**src/rtl/pifo_sched_pkg.sv**
```systemverilog
// Shared definitions for the PIFO scheduler dequeue path: FSM encodings and default widths.
package pifo_sched_pkg;

    typedef enum logic [1:0] {
        ST_IDLE   = 2'd0,
        ST_LOAD   = 2'd1,
        ST_STREAM = 2'd2
    } rd_state_t;

    localparam int DEF_ADDR_WIDTH    = 12;
    localparam int DEF_DATA_WIDTH    = 256;
    localparam int DEF_TUSER_WIDTH   = 128;
    localparam int DEF_MAX_PKT_WORDS = 64;
    localparam int DEF_STAT_WIDTH    = 32;
    localparam int WCNT_WIDTH        = 16;

endpackage

```
**src/rtl/pkt_buffer_rd_sequencer.sv**
```systemverilog
// Dequeue controller: takes one SOP address per packet, loads the buffer tail, then
// streams buffer words out as an AXI4-Stream master with full backpressure.
module pkt_buffer_rd_sequencer
    import pifo_sched_pkg::*;
#(
    parameter int ADDR_WIDTH           = DEF_ADDR_WIDTH,
    parameter int C_M_AXIS_DATA_WIDTH  = DEF_DATA_WIDTH,
    parameter int C_M_AXIS_TUSER_WIDTH = DEF_TUSER_WIDTH,
    parameter int MAX_PKT_WORDS        = DEF_MAX_PKT_WORDS,
    parameter int STAT_WIDTH           = DEF_STAT_WIDTH
) (
    input  logic                              clk,
    input  logic                              rst,
    input  logic                              pause,

    input  logic [ADDR_WIDTH-1:0]             s_axis_sop_addr,
    input  logic                              s_axis_sop_valid,
    output logic                              s_axis_sop_ready,

    output logic                              m_axis_rd_first_word_en,
    output logic [ADDR_WIDTH-1:0]             m_axis_rd_pkt_sop_addr,
    output logic                              m_axis_rd_en,

    input  logic [C_M_AXIS_DATA_WIDTH-1:0]    s_axis_buf_tdata,
    input  logic [C_M_AXIS_DATA_WIDTH/8-1:0]  s_axis_buf_tkeep,
    input  logic                              s_axis_buf_tlast,
    input  logic [C_M_AXIS_TUSER_WIDTH-1:0]   s_axis_buf_tuser,
    input  logic                              s_axis_buf_is_empty,

    output logic [C_M_AXIS_DATA_WIDTH-1:0]    m_axis_tdata,
    output logic [C_M_AXIS_DATA_WIDTH/8-1:0]  m_axis_tkeep,
    output logic [C_M_AXIS_TUSER_WIDTH-1:0]   m_axis_tuser,
    output logic                              m_axis_tlast,
    output logic                              m_axis_tvalid,
    input  logic                              m_axis_tready,

    output logic [STAT_WIDTH-1:0]             stat_pkt_count,
    output logic [STAT_WIDTH-1:0]             stat_word_count,
    output logic                              err_overlength
);

    localparam logic [WCNT_WIDTH-1:0] LAST_IDX = WCNT_WIDTH'(MAX_PKT_WORDS - 1);

    rd_state_t               state, state_nxt;
    logic [ADDR_WIDTH-1:0]   sop_addr_q;
    logic [WCNT_WIDTH-1:0]   word_cnt;
    logic [STAT_WIDTH-1:0]   pkt_cnt_q, wrd_cnt_q;
    logic                    err_q;

    logic tvalid, beat, force_last, last, last_beat, sop_ready, accept;

    always_comb begin
        tvalid     = (state == ST_STREAM) && !s_axis_buf_is_empty;
        beat       = tvalid && m_axis_tready;
        // Beat number MAX_PKT_WORDS is the current word when word_cnt == MAX_PKT_WORDS-1.
        force_last = (word_cnt == LAST_IDX);
        last       = s_axis_buf_tlast || force_last;
        last_beat  = beat && last;
        // Ready is also offered on the last beat so back-to-back packets lose only the LOAD cycle.
        sop_ready  = !rst && !pause && ((state == ST_IDLE) || last_beat);
        accept     = sop_ready && s_axis_sop_valid;

        state_nxt = state;
        case (state)
            ST_IDLE:   if (accept) state_nxt = ST_LOAD;
            ST_LOAD:   state_nxt = ST_STREAM;
            ST_STREAM: if (last_beat) state_nxt = accept ? ST_LOAD : ST_IDLE;
            default:   state_nxt = ST_IDLE;
        endcase
    end

    // Data outputs are gated by tvalid so an idle or reset sequencer drives zeros.
    always_comb begin
        s_axis_sop_ready        = sop_ready;
        m_axis_rd_first_word_en = (state == ST_LOAD);
        m_axis_rd_pkt_sop_addr  = sop_addr_q;
        m_axis_rd_en            = beat;
        m_axis_tvalid           = tvalid;
        m_axis_tdata            = tvalid ? s_axis_buf_tdata : '0;
        m_axis_tkeep            = tvalid ? s_axis_buf_tkeep : '0;
        m_axis_tuser            = tvalid ? s_axis_buf_tuser : '0;
        m_axis_tlast            = tvalid && last;
        stat_pkt_count          = pkt_cnt_q;
        stat_word_count         = wrd_cnt_q;
        err_overlength          = err_q;
    end

    always_ff @(posedge clk) begin
        if (rst) begin
            state      <= ST_IDLE;
            sop_addr_q <= '0;
            word_cnt   <= '0;
            pkt_cnt_q  <= '0;
            wrd_cnt_q  <= '0;
            err_q      <= 1'b0;
        end else begin
            state <= state_nxt;
            if (accept)
                sop_addr_q <= s_axis_sop_addr;
            if (beat) begin
                wrd_cnt_q <= wrd_cnt_q + STAT_WIDTH'(1);
                word_cnt  <= last ? '0 : word_cnt + WCNT_WIDTH'(1);
            end
            if (last_beat)
                pkt_cnt_q <= pkt_cnt_q + STAT_WIDTH'(1);
            if (beat && force_last && !s_axis_buf_tlast)
                err_q <= 1'b1;
        end
    end

endmodule

```
**config.mk**
```make
export PLATFORM = ihp-sg13g2
export DESIGN_NAME = pkt_buffer_rd_sequencer
export DESIGN_NICKNAME = d
export VERILOG_FILES = /design/src/rtl/pifo_sched_pkg.sv /design/src/rtl/pkt_buffer_rd_sequencer.sv
export SDC_FILE = /design/constraint.sdc
export NUM_CORES = 1
export LEC_CHECK = 0
export ABC_CLOCK_PERIOD_IN_PS = 2970
export BUFFER_PORTS_ARGS = -buffer_cell sg13g2_buf_4
export CAP_MARGIN = 20
export CORE_AREA = 18 18 300 303
export CTS_BUF_LIST = sg13g2_buf_8
export DETAILED_ROUTE_END_ITERATION = 8
export DIE_AREA = 0 0 318 321
export MAX_ROUTING_LAYER = Metal4
export PLACE_DENSITY = 0.55
export SLEW_MARGIN = 20
export SYNTH_ARGS = -nofsm -noshare
export SYNTH_HDL_FRONTEND = slang
export SYNTH_SLANG_ARGS = --single-unit
export TNS_END_PERCENT = 30
```
**constraint.sdc**
```tcl
create_clock -name clk -period 2.97 [get_ports clk]
set_clock_uncertainty 0.1 [all_clocks]
set_input_delay 0.297 -clock clk [delete_from_list [all_inputs] [get_ports clk]]
set_output_delay 0.297 -clock clk [all_outputs]
set_load 0.02 [all_outputs]
```
**ihp-sg13g2_excerpts/config.mk**
```make
# Excerpt of ihp-sg13g2/config.mk
# A value set with ?= is a default, which the design's own settings replace.
export DONT_USE_CELLS += \
sg13g2_lgcp_1 \
sg13g2_sighold \
sg13g2_slgcp_1 \
sg13g2_dfrbp_2
export CORE_MARGIN ?= 17.5
export PLACE_DENSITY ?= 0.65
export MIN_ROUTING_LAYER    ?= Metal2
export MAX_ROUTING_LAYER    ?= Metal5
```
**ihp-sg13g2_excerpts/tech.lef**
```lef
# Excerpt of ihp-sg13g2/lef/sg13g2_tech.lef
LAYER Metal1
  TYPE ROUTING ;
  DIRECTION HORIZONTAL ;
  PITCH 0.42 ;
  WIDTH 0.16 ;
END Metal1
LAYER Metal2
  TYPE ROUTING ;
  DIRECTION VERTICAL ;
  PITCH 0.48 ;
  WIDTH 0.20 ;
END Metal2
LAYER Metal3
  TYPE ROUTING ;
  DIRECTION HORIZONTAL ;
  PITCH 0.42 ;
  WIDTH 0.20 ;
END Metal3
LAYER Metal4
  TYPE ROUTING ;
  DIRECTION VERTICAL ;
  PITCH 0.48 ;
  WIDTH 0.20 ;
END Metal4
LAYER Metal5
  TYPE ROUTING ;
  DIRECTION HORIZONTAL ;
  PITCH 0.42 ;
  WIDTH 0.20 ;
END Metal5
# Excerpt of ihp-sg13g2/lef/sg13g2_stdcell.lef
SITE CoreSite
  CLASS CORE ;
  SIZE 0.48 BY 3.78 ;
END CoreSite
```
**ihp-sg13g2_excerpts/setRC.tcl**
```tcl
# Excerpt of ihp-sg13g2/setRC.tcl
# kohm/um and pF/um, for estimates until the routed wires are extracted.
set_layer_rc -layer Metal2 -resistance 2.53519E-03 -capacitance 1.69121E-04
set_layer_rc -layer Metal3 -resistance 1.54329E-03 -capacitance 1.82832E-04
set_layer_rc -layer Metal4 -resistance 6.31424E-04 -capacitance 1.66454E-04
set_layer_rc -layer Metal5 -resistance 6.84051E-04 -capacitance 8.57431E-05
set_wire_rc -signal -resistance 2.07259E-03 -capacitance 1.73072E-04
set_wire_rc -clock -resistance 2.48603E-03 -capacitance 1.44812E-04
```
**ihp-sg13g2_excerpts/cells.lib**
```liberty
/* Excerpt of the cell library that the flow read, with its values unchanged. It holds, for a
   selection of cell families, the type with the most total area after synthesis of the first run.
   Some cells of the worst setup path after synthesis of the first run are included. Delay tables
   are given for some arcs of that path, cut to the rows and columns near its slews and loads. Of an
   arc's conditions, only those that set its delay on the path are kept. Further tables are
   examples, with their first few index points only. Other cells, attributes and tables are omitted.
   */
/* ihp-sg13g2/lib/sg13g2_stdcell_typ_1p20V_25C.lib */
library (sg13g2_stdcell_typ_1p20V_25C) {
  delay_model : table_lookup;
  capacitive_load_unit (1,pf);
  leakage_power_unit : "1pW";
  time_unit : "1ns";
  voltage_unit : "1V";
  input_threshold_pct_fall : 50;
  input_threshold_pct_rise : 50;
  nom_temperature : 25;
  nom_voltage : 1.2;
  output_threshold_pct_fall : 50;
  output_threshold_pct_rise : 50;
  slew_lower_threshold_pct_fall : 20;
  slew_lower_threshold_pct_rise : 20;
  slew_upper_threshold_pct_fall : 80;
  slew_upper_threshold_pct_rise : 80;
  operating_conditions (sg13g2_stdcell_typ_1p20V_25C) {
    process : 1;
    temperature : 25;
    voltage : 1.2;
  }
  lu_table_template (TIMING_DELAY_7x7ds1) {
    variable_1 : input_net_transition;
    variable_2 : total_output_net_capacitance;
  }
  power_lut_template (passive_POWER_7x1ds1) {
    variable_1 : input_transition_time;
  }
  cell (sg13g2_a22oi_1) {
    area : 10.8486;
    pin (Y) {
      direction : "output";
      function : "!((A1*A2)+(B1*B2))";
      timing () {
        related_pin : "B1";
        timing_sense : negative_unate;
        timing_type : combinational;
        when : "(A1 * !A2)";
        cell_fall (TIMING_DELAY_7x7ds1) {
          index_1 ("0.174, 0.3294");
          index_2 ("0.001, 0.0234");
          values ( \
            "0.0807496, 0.201356", \
            "0.101953, 0.253105" \
          );
        }
      }
    }
    pin (A1) {
      direction : "input";
      capacitance : 0.00310361;
    }
    pin (A2) {
      direction : "input";
      capacitance : 0.00309569;
    }
    pin (B1) {
      direction : "input";
      capacitance : 0.00303787;
    }
    pin (B2) {
      direction : "input";
      capacitance : 0.00301539;
    }
  }
  cell (sg13g2_and2_1) {
    area : 9.072;
    cell_leakage_power : 137.61;
    pin (X) {
      direction : "output";
      function : "(A*B)";
    }
    pin (A) {
      direction : "input";
      capacitance : 0.00254256;
    }
    pin (B) {
      direction : "input";
      capacitance : 0.00253612;
    }
  }
  cell (sg13g2_buf_1) {
    area : 7.2576;
    cell_leakage_power : 110.317;
    pin (X) {
      direction : "output";
      function : "A";
      timing () {
        related_pin : "A";
        timing_sense : positive_unate;
        timing_type : combinational;
        cell_fall (TIMING_DELAY_7x7ds1) {
          index_1 ("0.0186, 0.0966");
          index_2 ("0.0234, 0.039");
          values ( \
            "0.107891, 0.142774", \
            "0.142136, 0.177085" \
          );
        }
      }
    }
    pin (A) {
      direction : "input";
      capacitance : 0.00226339;
    }
  }
  cell (sg13g2_buf_8) {
    area : 23.5872;
    pin (X) {
      direction : "output";
      function : "A";
      timing () {
        related_pin : "A";
        timing_sense : positive_unate;
        timing_type : combinational;
        cell_rise (TIMING_DELAY_7x7ds1) {
          index_1 ("0.0966, 0.174, 0.3294");
          index_2 ("0.001, 0.1872");
          values ( \
            "0.0936785, 0.167695", \
            "0.118276, 0.194256", \
            "0.153844, 0.234287" \
          );
        }
      }
    }
    pin (A) {
      direction : "input";
      capacitance : 0.00856578;
    }
  }
  cell (sg13g2_dfrbpq_1) {
    area : 48.9888;
    cell_leakage_power : 510.516;
    pin (Q) {
      direction : "output";
      function : "IQ";
    }
    pin (CLK) {
      direction : "input";
      capacitance : 0.00276968;
      internal_power () {
        rise_power (passive_POWER_7x1ds1) {
          index_1 ("0.0186, 0.0966, 0.174");
          values ( \
            "0.0110468, 0.0106605, 0.0106869" \
          );
        }
      }
    }
    pin (D) {
      direction : "input";
      capacitance : 0.00141962;
    }
    pin (RESET_B) {
      direction : "input";
      capacitance : 0.00508666;
    }
    ff (IQ,IQN) {
      clear : "RESET_B'";
      clocked_on : "CLK";
      next_state : "D";
    }
  }
  cell (sg13g2_mux2_1) {
    area : 18.144;
    pin (X) {
      direction : "output";
      function : "(!S*A0)+(S*A1)";
      timing () {
        related_pin : "S";
        timing_sense : negative_unate;
        timing_type : combinational;
        when : "(A0 * !A1)";
        cell_fall (TIMING_DELAY_7x7ds1) {
          index_1 ("0.0186, 0.0966, 0.174");
          index_2 ("0.001, 0.0234, 0.039");
          values ( \
            "0.138607, 0.204684, 0.240811", \
            "0.171992, 0.237997, 0.274246", \
            "0.193266, 0.259153, 0.295551" \
          );
        }
      }
    }
    pin (A0) {
      direction : "input";
      capacitance : 0.00278055;
    }
    pin (A1) {
      direction : "input";
      capacitance : 0.00288461;
    }
    pin (S) {
      direction : "input";
      capacitance : 0.00505031;
    }
  }
  cell (sg13g2_nand2b_1) {
    area : 9.072;
    pin (Y) {
      direction : "output";
      function : "!(!A_N*B)";
      timing () {
        related_pin : "A_N";
        timing_sense : positive_unate;
        timing_type : combinational;
        cell_fall (TIMING_DELAY_7x7ds1) {
          index_1 ("0.0186, 0.0966");
          index_2 ("0.001, 0.0234, 0.039");
          values ( \
            "0.0626503, 0.158686, 0.222765", \
            "0.0948581, 0.191487, 0.25572" \
          );
        }
      }
    }
    pin (A_N) {
      direction : "input";
      capacitance : 0.00224218;
    }
    pin (B) {
      direction : "input";
      capacitance : 0.00302537;
    }
  }
  cell (sg13g2_nor4_2) {
    area : 21.7728;
    pin (Y) {
      direction : "output";
      function : "!(A+B+C+D)";
      timing () {
        related_pin : "B";
        timing_sense : negative_unate;
        timing_type : combinational;
        cell_rise (TIMING_DELAY_7x7ds1) {
          index_1 ("0.0186, 0.0966");
          index_2 ("0.001, 0.0468");
          values ( \
            "0.106402, 0.381209", \
            "0.131772, 0.407908" \
          );
        }
      }
      timing () {
        related_pin : "D";
        timing_sense : negative_unate;
        timing_type : combinational;
        cell_rise (TIMING_DELAY_7x7ds1) {
          index_1 ("0.0966, 0.174");
          index_2 ("0.001, 0.0468, 0.078");
          values ( \
            "0.0865372, 0.365531, 0.550956", \
            "0.10441, 0.392836, 0.578081" \
          );
        }
      }
    }
    pin (A) {
      direction : "input";
      capacitance : 0.00575888;
    }
    pin (B) {
      direction : "input";
      capacitance : 0.00571716;
    }
    pin (C) {
      direction : "input";
      capacitance : 0.00567206;
    }
    pin (D) {
      direction : "input";
      capacitance : 0.00553397;
    }
  }
}
```
* Yosys cells after proc, flatten, opt, wreduce, memory -nomap -nowiden *
Index checks and enable logic that the tools add are counted.

storage, ports and cells
  register bits after elaboration = 95
  memories = 0
  logic and storage cells = 39
  input port bits = 435
  output and inout bits = 498
  bits in latches = 0
  bits in read-only memories = 0
  bits in writable memories = 0

operators by class
  shifts and indexed selects = 0
  $lt $le $gt $ge = 0
  bitwise logic cells = 0
  multiplexer cells = 8
  divide/modulo/power cells = 0
  reductions and logical operators = 17
  add/sub/neg operators = 3
  $mul = 0
  equality and inequality tests = 5

operator list
  operator               number
  $mux 256               1
  $mux 128               1
  $add 32x1->32 const B  2
  $mux 32                1
  $add 16x1->16 const B  1
  $eq 16x6->1 const B    1
  $mux 16                1
  $logic_and 1x1->1      9
  $pmux 2 s3             1
  $logic_not 1->1        4
  $mux 2                 2
  $ne 2x2->1 const B     2
  $eq 2x1->1 const B     1
  $eq 2x2->1 const B     1
  $logic_not 2->1        1
  $logic_or 1x1->1       2
  $reduce_and 2->1       1
  $mux 1                 1

* Longest topological paths before layout *
Gate-level depths: netlist of the first run.

  depth in word-level cells = 10
  gate-level depth with buffers = 9
  depth with buffers taken out = 6

* Least setup slack after synthesis of the first run *
No wires, ideal clock.

  path kind = input port to flip-flop
  start = in s_axis_buf_is_empty
  end = reg sop_addr_q[10], in the netlist m_axis_rd_pkt_sop_addr[10]
  library setup time = 122 ps
  buffers on the path = 2
  path slack = 1330 ps
  cell stages on the path = 7
  arrival time = 1418 ps
  required time = 2748 ps
  cells stage by stage = nand2b_1 -> buf_1 -> nor4_2 -> a22oi_1 -> nor4_2 -> buf_8 -> mux2_1

between the ends
  word-level cells in the longest chain between the ends = 7

ends and longest elaborated chain
  element               line                           RTL
  start, declared       pkt_buffer_rd_sequencer.sv:28  input logic s_axis_buf_is_empty,
  $logic_not 1->1       pkt_buffer_rd_sequencer.sv:53  tvalid = (state == ST_STREAM) && !s_axis_buf_is_empty;
  $logic_and 1x1->1     pkt_buffer_rd_sequencer.sv:53
  $logic_and 1x1->1     pkt_buffer_rd_sequencer.sv:54  beat = tvalid && m_axis_tready;
  $logic_and 1x1->1     pkt_buffer_rd_sequencer.sv:58  last_beat = beat && last;
  $logic_or 1x1->1      pkt_buffer_rd_sequencer.sv:60  sop_ready = !rst && !pause && ((state == ST_IDLE) || last_beat);
  $logic_and 1x1->1     pkt_buffer_rd_sequencer.sv:60
  $logic_and 1x1->1     pkt_buffer_rd_sequencer.sv:61  accept = sop_ready && s_axis_sop_valid;
  end signal, assigned  pkt_buffer_rd_sequencer.sv:99  sop_addr_q <= s_axis_sop_addr;
  end, declared         pkt_buffer_rd_sequencer.sv:45  logic [ADDR_WIDTH-1:0] sop_addr_q;

No other way between the ends.
A chain may end at the register's enable or synchronous reset.

* Worst setup path after layout of the first run *
  start = reg state[0]
  end = out m_axis_tdata[108]

between the ends
  word-level cells in the longest chain between the ends = 3

ends and longest elaborated chain
  element                 line                           RTL
  start, declared         pkt_buffer_rd_sequencer.sv:44  rd_state_t state, state_nxt;
  start signal, assigned  pkt_buffer_rd_sequencer.sv:97  state <= state_nxt;
  $eq 2x2->1              pkt_buffer_rd_sequencer.sv:53
  $logic_and 1x1->1       pkt_buffer_rd_sequencer.sv:53
  $mux 256                pkt_buffer_rd_sequencer.sv:79  m_axis_tdata = tvalid ? s_axis_buf_tdata : '0;
  end, declared           pkt_buffer_rd_sequencer.sv:30  output logic [C_M_AXIS_DATA_WIDTH-1:0] m_axis_tdata,

No other way between the ends.

* The excerpt's cells in the synthesized netlist of the first run *
cells by type
  cell              number  total area (um^2)
  dfrbpq_1          95      4653.9
  and2_1            423     3837.5
  buf_1             89      645.9
  mux2_1            34      616.9
  nor4_2            3       65.3
  buf_8             2       47.2
  nand2b_1          3       27.2
  a22oi_1           1       10.8
  other types (22)  350     3371.2
  total             1000    13275.9

* Slew, load and delay along the worst setup path after synthesis of the first run *
No wires, ideal clock.

launch
  path kind = input port to flip-flop
  input arrival = 0.2970 ns

arcs
  cell      pins      edge in and out  input transition (ns)  load (pF)  arc delay (ns)  arrival at the output (ns)
  nand2b_1  A_N to Y  fall to fall     0.0000                 0.0022     0.0602          0.3572
  buf_1     A to X    fall to fall     0.0288                 0.0257     0.1174          0.4747
  nor4_2    B to Y    fall to rise     0.0867                 0.0238     0.2662          0.7410
  a22oi_1   B1 to Y   rise to fall     0.2677                 0.0082     0.1380          0.8790
  nor4_2    D to Y    fall to rise     0.1045                 0.0240     0.2288          1.1078
  buf_8     A to X    rise to rise     0.2627                 0.0473     0.1581          1.2659
  mux2_1    S to X    rise to fall     0.0469                 0.0014     0.1520          1.4178

end of the path
  arrival time = 1.4178 ns
  required time = 2.7483 ns
  path slack = 1.3304 ns

==> qor.json, run 1 <==
{
  "total_power": {"value": 3.27, "unit": "mW"},
  "detailedRoute.firstPassIterationCount": {"value": 5},
  "grt_use_total": {"value": 0.211},
  "crit_type": {"value": "flip-flop to output port"},
  "timing.max_slew.rel_slack": {"value": 0.831},
  "die_height": {"value": 321, "unit": "um"},
  "synth-compound-area-share": {"value": 0.0290},
  "timing.setup.tns": {"value": 0, "unit": "ns"},
  "post_cts_hold_buffers": {"value": 0},
  "clock_transition_time_at_the_flip_flop_clock_pins_of_the_worst_setup_and_hold_paths": {"value": 0.03, "unit": "ns"},
  "crit_path_max_fanout": {"value": 8},
  "postSynthAreaPerCell": {"value": 13.3, "unit": "um^2"},
  "drt_wl_total": {"value": 123000, "unit": "um"},
  "synthDistinctLibCells": {"value": 30},
  "ff2ff_path_depth": {"value": 8},
  "final-seq-area": {"value": 4650, "unit": "um^2"},
  "floorplan.tapcells": {"value": 0},
  "starting_density_of_the_core": {"value": 0.166},
  "drive_above_1_share": {"value": 0.466},
  "gp_congestion": {"value": 0.993},
  "cp-start-kind": {"value": "flip-flop"},
  "cts_tree": {"value": "done"},
  "status": {"value": "finished with violations"},
  "finalHoldWorstSlack": {"value": 0.157, "unit": "ns"},
  "cts_post_setup_buffers_inserted": {"value": 0},
  "cap_violations": {"value": 0},
  "routed_wire_length_per_instance": {"value": 59.5, "unit": "um"},
  "antenna_cells_inserted": {"value": 0},
  "multi_input_gate_area_in_the_final_layout": {"value": 7800, "unit": "um^2"},
  "tightestPinTransition": {"value": 0.425, "unit": "ns"},
  "non_filler_instance_count_after_layout": {"value": 2062},
  "leakage": {"value": 3510, "unit": "nW"},
  "dp.cells": {"value": 2044},
  "synth-xor-area-share": {"value": 0.0426},
  "ys_ff_latch": {"value": 95},
  "fp.dieArea": {"value": 102000, "unit": "um^2"},
  "tritoncts.num_buffers": {"value": 17},
  "clock_tree.buffer_depth": {"value": 2},
  "cts.sink_count": {"value": 95},
  "seq_area_frac_synth": {"value": 0.351},
  "global_route_wire_length_before_repair": {"value": 153000, "unit": "um"},
  "floorplan.io_pins": {"value": 933},
  "dr_total_vias": {"value": 11576},
  "timing.critical_path.required": {"value": 2.57, "unit": "ns"},
  "synthDominantAreaCellType": {"value": "sg13g2_dfrbpq_1"},
  "post_synth_main_area_contributors": {"value": "sg13g2_dfrbpq_1 35%, sg13g2_and2_1 29%, sg13g2_buf_1 4.9%"},
  "synthSimpleGateAreaFrac": {"value": 0.465},
  "netlist.area_leader.share": {"value": 0.351},
  "core_area": {"value": 79900, "unit": "um^2"},
  "mux_contribution_to_synthesized_area": {"value": 0.0510},
  "final_min_period_over_clock_period": {"value": 0.777},
  "grt_setup_unrepaired": {"value": "false"},
  "clk-insertion-delay-late": {"value": 0.23, "unit": "ns"},
  "initialDrtViolationCount": {"value": 936},
  "depth_of_the_cts_h_tree": {"value": 4},
  "power_density": {"value": 117, "unit": "nW/um^2"},
  "antenna_violating_nets_post_route": {"value": 0},
  "final-hold-violation-count": {"value": 0},
  "count_of_instances_resized_after_the_clock_tree_is_built": {"value": 0},
  "layout.filler_cells": {"value": 5258},
  "routed_via_density": {"value": 5.61},
  "std_cell_rows": {"value": 75},
  "failed_checks": {"value": "fanout limit"},
  "syn-instance-count": {"value": 1000},
  "synthesis.area": {"value": 13300, "unit": "um^2"},
  "max_clock_freq": {"value": 434, "unit": "MHz"},
  "overflow": {"value": 0},
  "number_of_global_route_vias_before_repair": {"value": 11938},
  "synth_flop_cell": {"value": "sg13g2_dfrbpq_1"},
  "slew_viol_final": {"value": 0},
  "grt_max_degree": {"value": 17},
  "final_critical_path_required_period": {"value": 2.31, "unit": "ns"},
  "layout.cell_area.non_filler": {"value": 28000, "unit": "um^2"},
  "buffer_ports.inserted": {"value": 932},
  "timing.hold.worst_path_depth": {"value": 2},
  "route.detailed.drc": {"value": 0},
  "timing.final.setup_violations": {"value": 0},
  "fanout_violations": {"value": 1},
  "synth_comb_area_leader": {"value": "simple AND/OR/NAND/NOR gates"},
  "antenna_violations_before_repair": {"value": 4},
  "cts.root.buffer_cell": {"value": "sg13g2_buf_8"},
  "final_nets": {"value": 2498},
  "placement.cell_area": {"value": 27600, "unit": "um^2"},
  "synth_common_cells": {"value": "423 x sg13g2_and2_1, 95 x sg13g2_dfrbpq_1, 89 x sg13g2_buf_1, 77 x sg13g2_nor2_1, 35 x sg13g2_nor2b_1"},
  "area_delta_synth_final": {"value": 111, "unit": "%"},
  "worst_ir_drop_on_vdd": {"value": 0.00446, "unit": "V"},
  "setup_crit_end_kind": {"value": "output port"},
  "hold_path_class": {"value": "primary input to flip-flop"},
  "chipWidth": {"value": 318, "unit": "um"},
  "dp.final_hpwl": {"value": 115000, "unit": "um"},
  "ys.warnings.count": {"value": 1},
  "cell_with_the_most_instances_after_synthesis": {"value": "sg13g2_and2_1"},
  "cp.arrival": {"value": 1.91, "unit": "ns"}
}
## flip-flops by register name, summed over array words and instances (netlist names)
| signal | cells |
|---|---|
| stat_pkt_count | 32 |
| stat_word_count | 32 |
| word_cnt | 16 |
| m_axis_rd_pkt_sop_addr | 12 |
| state | 2 |
| err_overlength | 1 |
## path summary, 6_finish.rpt
kind                                     to                from  slack [ns]
setup / recovery          m_axis_tdata[108]            state[0]        0.66
hold / removal    m_axis_rd_pkt_sop_addr[3]  s_axis_sop_addr[3]        0.16
setup reg to reg  m_axis_rd_pkt_sop_addr[0]            state[0]        0.98
hold reg to reg              err_overlength      err_overlength        0.20
## routing by layer
| metal | wire length, um | part of all wire | global-route usage |
|---|---|---|---|
| Metal3 | 62300 | 0.51 | 0.276 |
| Metal2 | 55000 | 0.45 | 0.325 |
| Metal5 | 0 | 0 | - |
| Metal4 | 5380 | 0.044 | 0.0139 |
## layout by cell type (no fill, tap or decap)
cell type / instances
sg13g2_tiehi: 95
sg13g2_mux2_1: 34
sg13g2_inv_1: 23
sg13g2_a221oi_1: 1
sg13g2_and4_1: 7
sg13g2_and2_1: 423
sg13g2_nor2b_1: 35
sg13g2_nor4_2: 3
sg13g2_or2_1: 1
sg13g2_nor3_1: 20
sg13g2_nand3b_1: 3
sg13g2_nor4_1: 15
sg13g2_nand3_1: 20
sg13g2_and3_1: 3
sg13g2_a22oi_1: 1
sg13g2_or3_1: 9
sg13g2_nand2b_1: 3
sg13g2_mux2_2: 3
sg13g2_buf_1: 104
sg13g2_a21o_1: 4
sg13g2_nand2_1: 23
sg13g2_or4_1: 4
sg13g2_nand4_1: 29
sg13g2_dfrbpq_1: 95
sg13g2_buf_8: 19
sg13g2_nor2_1: 77
sg13g2_buf_4: 932
sg13g2_o21ai_1: 15
sg13g2_xor2_1: 22
sg13g2_xnor2_1: 17
sg13g2_buf_2: 3
sg13g2_a21oi_1: 19
## cells by family (layout without fill, tap and decap cells)
logic type             count (synthesis)  after routing
AO/OA/AOI/OAI                         40             40
XOR/XNOR                              39             39
buffers and inverters                113           1081
flip-flops                            95             95
multiplexers                          37             37
other                                  1             95
AND/OR/NAND/NOR                      675            675
## where the power goes
| part | internal, mW | switching, mW |
|---|---|---|
| sequential | 1.74 | 0.00452 |
| combinational | 0.419 | 0.343 |
| clock | 0.418 | 0.334 |
## final cells by class
class,instances,area share
inverters,22,0.00427
clock buffers,17,0.0143
repair buffers,1041,0.512
multi-input cells,791,0.278
flip-flops and latches,95,0.166
clock inverters,1,0.000194
tie cells,95,0.0246
## per-stage QoR
stage | util | setup WS, ns
after floorplan | - | 1.33
after global placement | 0.346 | 0.888
after detailed placement | 0.346 | 0.817
after CTS | 0.351 | 0.673
after global routing | 0.351 | 0.493
final | 0.351 | 0.663
## worst max-delay path, stage by stage, from the launching register on
cell and delay, ns:
sg13g2_dfrbpq_1 0.18, sg13g2_nand2b_1 0.20, sg13g2_nor2_1 0.16, sg13g2_buf_8 0.13, sg13g2_buf_8 0.09, sg13g2_buf_1 0.21
sg13g2_buf_1 0.19, sg13g2_buf_1 0.21, sg13g2_and2_1 0.17, sg13g2_buf_4 0.12
(Power assumes the default switching activity.)
==> run 2, diff against run 1 <==
- ABC_CLOCK_PERIOD_IN_PS: 2970 -> 2060
- CORE_AREA: 18 18 300 303 -> 18 18 301 304
- DIE_AREA: 0 0 318 321 -> 0 0 319 322
- PLACE_DENSITY: 0.55 -> 0.56
- clock period: 2.97 -> 2.06 ns (I/O delays scaled with it)
==> qor.json, run 2 (synthesized netlist as in run 1, its figures left out) <==
{
  "slew_viol_final": {"value": 0},
  "failed_checks": {"value": "fanout limit"},
  "final_critical_path_required_period": {"value": 1.95, "unit": "ns"},
  "area_delta_synth_final": {"value": 112, "unit": "%"},
  "timing.hold.worst_path_depth": {"value": 2},
  "timing.critical_path.required": {"value": 1.75, "unit": "ns"},
  "cts_post_setup_buffers_inserted": {"value": 0},
  "overflow": {"value": 0},
  "detailroute.wirelength.metal4": {"value": 3990, "unit": "um"},
  "timing.max_slew.rel_slack": {"value": 0.854},
  "clock_transition_time_at_the_flip_flop_clock_pins_of_the_worst_setup_and_hold_paths": {"value": 0.03, "unit": "ns"},
  "final.setup.worst_slack": {"value": 0.109, "unit": "ns"},
  "die_height": {"value": 322, "unit": "um"},
  "grt.metal2_usage": {"value": 0.305},
  "core_area": {"value": 80200, "unit": "um^2"},
  "power_density": {"value": 168, "unit": "nW/um^2"},
  "crit_path_max_fanout": {"value": 8},
  "reg2reg_from": {"value": "word_cnt[6]"},
  "wl_metal3": {"value": 65100, "unit": "um"},
  "grt.metal3_usage": {"value": 0.287},
  "worst_ir_drop_on_vdd": {"value": 0.00263, "unit": "V"},
  "routed_via_density": {"value": 5.50},
  "worstHoldStart": {"value": "rst"},
  "starting_density_of_the_core": {"value": 0.166},
  "global_routing_s_busiest_layer": {"value": "Metal2"},
  "initialDrtViolationCount": {"value": 735},
  "tightestPinTransition": {"value": 0.365, "unit": "ns"},
  "min_to": {"value": "stat_pkt_count[15]"},
  "max_clock_freq": {"value": 512, "unit": "MHz"},
  "route.detailed.drc": {"value": 0},
  "antenna_violating_nets_post_route": {"value": 0},
  "final_min_period_over_clock_period": {"value": 0.947},
  "setup_crit_end_kind": {"value": "output port"},
  "reg2reg_slack": {"value": 0.27, "unit": "ns"},
  "cts_tree": {"value": "done"},
  "total_power": {"value": 4.72, "unit": "mW"},
  "ff2ff_path_depth": {"value": 7},
  "non_filler_instance_count_after_layout": {"value": 2082},
  "buffer_ports.inserted": {"value": 932},
  "antenna_cells_inserted": {"value": 0},
  "floorplan.io_pins": {"value": 933},
  "floorplan.tapcells": {"value": 0},
  "global_route.usage.metal4": {"value": 0.00876},
  "detailedRoute.firstPassIterationCount": {"value": 4},
  "grt_use_total": {"value": 0.208},
  "cp.arrival": {"value": 1.65, "unit": "ns"},
  "final_nets": {"value": 2518},
  "clock_tree.buffer_depth": {"value": 2},
  "global_route_wire_length_before_repair": {"value": 151000, "unit": "um"},
  "cts.sink_count": {"value": 95},
  "cp-start-kind": {"value": "flip-flop"},
  "gp_congestion": {"value": 0.913},
  "layout.cells.most_common_list": {"value": "934 x sg13g2_buf_4, 423 x sg13g2_and2_1, 114 x sg13g2_buf_1, 95 x sg13g2_dfrbpq_1, 95 x sg13g2_tiehi"},
  "grt_max_degree": {"value": 17},
  "chipWidth": {"value": 319, "unit": "um"},
  "number_of_global_route_vias_before_repair": {"value": 11995},
  "drt_wl_total": {"value": 122000, "unit": "um"},
  "wl_metal2": {"value": 53200, "unit": "um"},
  "dr_total_vias": {"value": 11459},
  "cts.root.buffer_cell": {"value": "sg13g2_buf_8"},
  "dp.final_hpwl": {"value": 115000, "unit": "um"},
  "leakage": {"value": 3520, "unit": "nW"},
  "timing.setup.tns": {"value": 0, "unit": "ns"},
  "std_cell_rows": {"value": 75},
  "status": {"value": "finished with violations"},
  "fanout_violations": {"value": 1},
  "post_cts_hold_buffers": {"value": 0},
  "antenna_violations_before_repair": {"value": 0},
  "final-hold-violation-count": {"value": 0},
  "routed_wire_length_per_instance": {"value": 58.7, "unit": "um"},
  "hold_path_class": {"value": "primary input to flip-flop"},
  "clk-insertion-delay-late": {"value": 0.24, "unit": "ns"},
  "dp.cells": {"value": 2064},
  "depth_of_the_cts_h_tree": {"value": 4},
  "critical_path.reg2reg.endpoint": {"value": "stat_pkt_count[1]"},
  "fp.dieArea": {"value": 103000, "unit": "um^2"},
  "cap_violations": {"value": 0},
  "grt_setup_unrepaired": {"value": "false"},
  "crit_type": {"value": "flip-flop to output port"},
  "count_of_instances_resized_after_the_clock_tree_is_built": {"value": 0},
  "timing.final.setup_violations": {"value": 0},
  "dp_slack": {"value": 0.248, "unit": "ns"},
  "tritoncts.num_buffers": {"value": 17},
  "drive_above_1_share": {"value": 0.466},
  "layout.cells.most_common": {"value": "sg13g2_buf_4"}
}
## run 2: cell type report
cell class | count | area [um^2]
clock buffer | 17 | 401
timing repair buffer | 1061 | 14500
sequential | 95 | 4650
tie | 95 | 689
clock inverter | 1 | 5.44
inverter | 22 | 120
multi-input combinational | 791 | 7800
fill | 5268 | 52000
## run 2: worst max-delay path: stages (launching register included)
cell and delay [ns]:
sg13g2_dfrbpq_1 0.18, sg13g2_nand2b_1 0.18, sg13g2_nor2_1 0.13, sg13g2_buf_8 0.12, sg13g2_buf_2 0.12, sg13g2_buf_1 0.19
sg13g2_buf_2 0.17, sg13g2_and2_1 0.17, sg13g2_buf_4 0.14
## run 2: metal layers
layer,part of all wire,vias to the layer above
Metal5,0,-
Metal4,0.033,0
Metal3,0.53,314
Metal2,0.44,5822
Metal1,-,5323
## run 2: worst max-delay path by stage
stage | slack [ns] | from | to
global route | 0.0008 | state[0] | m_axis_tdata[205]
CTS | 0.03 | state[0] | m_axis_tkeep[0]
finish | 0.11 | state[0] | m_axis_tdata[77]
detailed placement | 0.25 | word_cnt[6] | stat_pkt_count[1]
global placement | 0.26 | s_axis_buf_is_empty | stat_word_count[26]
floorplan | 0.48 | word_cnt[0] | m_axis_rd_pkt_sop_addr[10]
## run 2: where the power goes
group / switching [mW] / total [mW] / internal (mW)
clock network: 0.473 / 1.08 / 0.603
registers: 0.00591 / 2.52 / 2.51
logic: 0.515 / 1.12 / 0.609
total: 0.993 / 4.72 / 3.73
## run 2: stage by stage
step	util	area (um^2)	hold WS, ns
global placement	0.346	27800	0.188
detailed placement	0.346	27800	0.196
floorplan	-	14000	0.190
global route	0.352	28200	0.0120
finish	0.352	28200	0.0449
CTS	0.352	28200	0.0253
==> run 3, diff against run 2 <==
- RECOVER_POWER: unset -> 25
==> qor.json, run 3 (synthesized netlist as in run 1, its figures left out) <==
{
  "status": {"value": "finished with violations"},
  "failed_checks": {"value": "fanout limit"},
  "dr_total_vias": {"value": 11408},
  "crit_path_max_fanout": {"value": 8},
  "max_clock_freq": {"value": 512, "unit": "MHz"},
  "cp.arrival": {"value": 1.65, "unit": "ns"},
  "finalHoldWorstSlack": {"value": 0.0410, "unit": "ns"},
  "critical_path.reg2reg.endpoint": {"value": "m_axis_rd_pkt_sop_addr[1]"},
  "cts.sink_count": {"value": 95},
  "total_power": {"value": 4.70, "unit": "mW"},
  "hold_path_class": {"value": "primary input to flip-flop"},
  "cts_tree": {"value": "done"},
  "dp.cells": {"value": 2064},
  "grt_use_total": {"value": 0.208},
  "antenna_violations_before_repair": {"value": 0},
  "timing.hold.worst_path_depth": {"value": 2},
  "min_to": {"value": "stat_pkt_count[15]"},
  "final_critical_path_required_period": {"value": 1.95, "unit": "ns"},
  "number_of_global_route_vias_before_repair": {"value": 11995},
  "clock_tree.buffer_depth": {"value": 2},
  "crit_type": {"value": "flip-flop to output port"},
  "timing.setup.tns": {"value": 0, "unit": "ns"},
  "initialDrtViolationCount": {"value": 747},
  "comb_power_share": {"value": 0.235},
  "drt_wl_total": {"value": 122000, "unit": "um"},
  "overflow": {"value": 0},
  "tritoncts.num_buffers": {"value": 17},
  "cts.root.buffer_cell": {"value": "sg13g2_buf_8"},
  "clock_transition_time_at_the_flip_flop_clock_pins_of_the_worst_setup_and_hold_paths": {"value": 0.03, "unit": "ns"},
  "drive_above_1_share": {"value": 0.412},
  "tightestPinTransition": {"value": 0.363, "unit": "ns"},
  "power_density": {"value": 172, "unit": "nW/um^2"},
  "dp.final_hpwl": {"value": 115000, "unit": "um"},
  "grt_setup_unrepaired": {"value": "false"},
  "leakage": {"value": 3540, "unit": "nW"},
  "final_nets": {"value": 2518},
  "starting_density_of_the_core": {"value": 0.166},
  "clk-insertion-delay-late": {"value": 0.24, "unit": "ns"},
  "slew_viol_final": {"value": 0},
  "grt_max_degree": {"value": 17},
  "share_clk_of_total_power": {"value": 0.229},
  "final_min_period_over_clock_period": {"value": 0.949},
  "p_seq_frac": {"value": 0.535},
  "area_delta_synth_final": {"value": 106, "unit": "%"},
  "reg2reg_slack": {"value": 0.21, "unit": "ns"},
  "switching_share_of_power": {"value": 0.211},
  "buffer_ports.inserted": {"value": 932},
  "setup_crit_end_kind": {"value": "output port"},
  "ff2ff_path_depth": {"value": 7},
  "core_area": {"value": 80200, "unit": "um^2"},
  "total_switching_power": {"value": 991, "unit": "uW"},
  "cp-start-kind": {"value": "flip-flop"},
  "detailedRoute.firstPassIterationCount": {"value": 4},
  "layout.cells.most_common": {"value": "sg13g2_buf_4"},
  "die_height": {"value": 322, "unit": "um"},
  "count_of_instances_resized_after_the_clock_tree_is_built": {"value": 0},
  "non_filler_instance_count_after_layout": {"value": 2082},
  "final.setup.worst_slack": {"value": 0.105, "unit": "ns"},
  "timing.max_slew.rel_slack": {"value": 0.855},
  "reg2reg_from": {"value": "state[0]"},
  "antenna_cells_inserted": {"value": 0},
  "worst_ir_drop_on_vdd": {"value": 0.00262, "unit": "V"},
  "antenna_violating_nets_post_route": {"value": 0},
  "cts_post_setup_buffers_inserted": {"value": 0},
  "post_cts_hold_buffers": {"value": 0},
  "floorplan.io_pins": {"value": 933},
  "layout.filler_cells": {"value": 5345},
  "routed_via_density": {"value": 5.48},
  "depth_of_the_cts_h_tree": {"value": 4},
  "worstHoldStart": {"value": "rst"},
  "floorplan.tapcells": {"value": 0},
  "fanout_violations": {"value": 1},
  "global_route_wire_length_before_repair": {"value": 151000, "unit": "um"},
  "intPower": {"value": 3.71, "unit": "mW"},
  "timing.critical_path.required": {"value": 1.75, "unit": "ns"},
  "chipWidth": {"value": 319, "unit": "um"},
  "routed_wire_length_per_instance": {"value": 58.7, "unit": "um"},
  "gp_congestion": {"value": 0.913},
  "fp.dieArea": {"value": 103000, "unit": "um^2"},
  "layout.cells.most_common_list": {"value": "824 x sg13g2_buf_4, 423 x sg13g2_and2_1, 225 x sg13g2_buf_1, 95 x sg13g2_dfrbpq_1, 95 x sg13g2_tiehi"},
  "dp_slack": {"value": 0.248, "unit": "ns"},
  "cap_violations": {"value": 0},
  "route.detailed.drc": {"value": 0},
  "final-hold-violation-count": {"value": 0},
  "std_cell_rows": {"value": 75},
  "timing.final.setup_violations": {"value": 0}
}
-- run 3: cell count changes in the layout (fill, tap and decap cells not counted) --
cell           previous run  this run
sg13g2_nor4_2             3         1
sg13g2_nor4_1            15        17
sg13g2_buf_2             12        11
sg13g2_buf_1            114       225
sg13g2_buf_4            934       824
-- run 3: layout make-up --
class,instances,area (um^2),share of cell area
Sequential cell,95,4650,0.170
Multi-Input combinational cell,791,7780,0.284
Timing Repair Buffer,1061,13700,0.501
Tie cell,95,689,0.0252
Clock inverter,1,5.44,0.000199
Inverter,22,120,0.00438
Clock buffer,17,401,0.0147
-- run 3: power groups by stage --
| stage | Clock [mW] | Combinational [mW] | Sequential [mW] |
|---|---|---|---|
| after floorplan | 0 | 0.249 | 2.55 |
| after global placement | 0 | 1.10 | 2.55 |
| after detailed placement | 0 | 1.10 | 2.55 |
| after CTS | 1.11 | 1.10 | 2.52 |
| after global routing | 1.18 | 1.15 | 2.52 |
| final | 1.08 | 1.11 | 2.52 |
-- run 3: worst max path at each step --
stage	start	end	slack, ns	cells after the start
after floorplan	word_cnt[0]	m_axis_rd_pkt_sop_addr[10]	0.48	7
after global placement	s_axis_buf_is_empty	stat_word_count[26]	0.26	8
after detailed placement	word_cnt[6]	stat_pkt_count[1]	0.25	7
after CTS	state[0]	m_axis_tkeep[0]	0.03	8
after global routing	state[0]	m_axis_tdata[205]	0.0008	8
final	state[0]	m_axis_tdata[77]	0.11	8
-- run 3: routing by layer --
metal / GRT usage / wire length (um)
Metal2: 0.305 / 53900
Metal3: 0.287 / 65100
Metal4: 0.00876 / 3320
Metal5: - / 0
-- run 3: worst max-delay path, stage by stage, from the launching register on --
cell and delay [ns]:
sg13g2_dfrbpq_1 0.18, sg13g2_nand2b_1 0.19, sg13g2_nor2_1 0.13, sg13g2_buf_8 0.12
sg13g2_buf_2 0.12, sg13g2_buf_1 0.19, sg13g2_buf_2 0.17, sg13g2_and2_1 0.16
sg13g2_buf_4 0.14
-- run 3: through the flow --
step	utilization	area, um^2
after CTS	0.352	28200
after global placement	0.346	27800
after detailed placement	0.346	27800
after global routing	0.341	27400
after floorplan	-	14000
final	0.341	27400
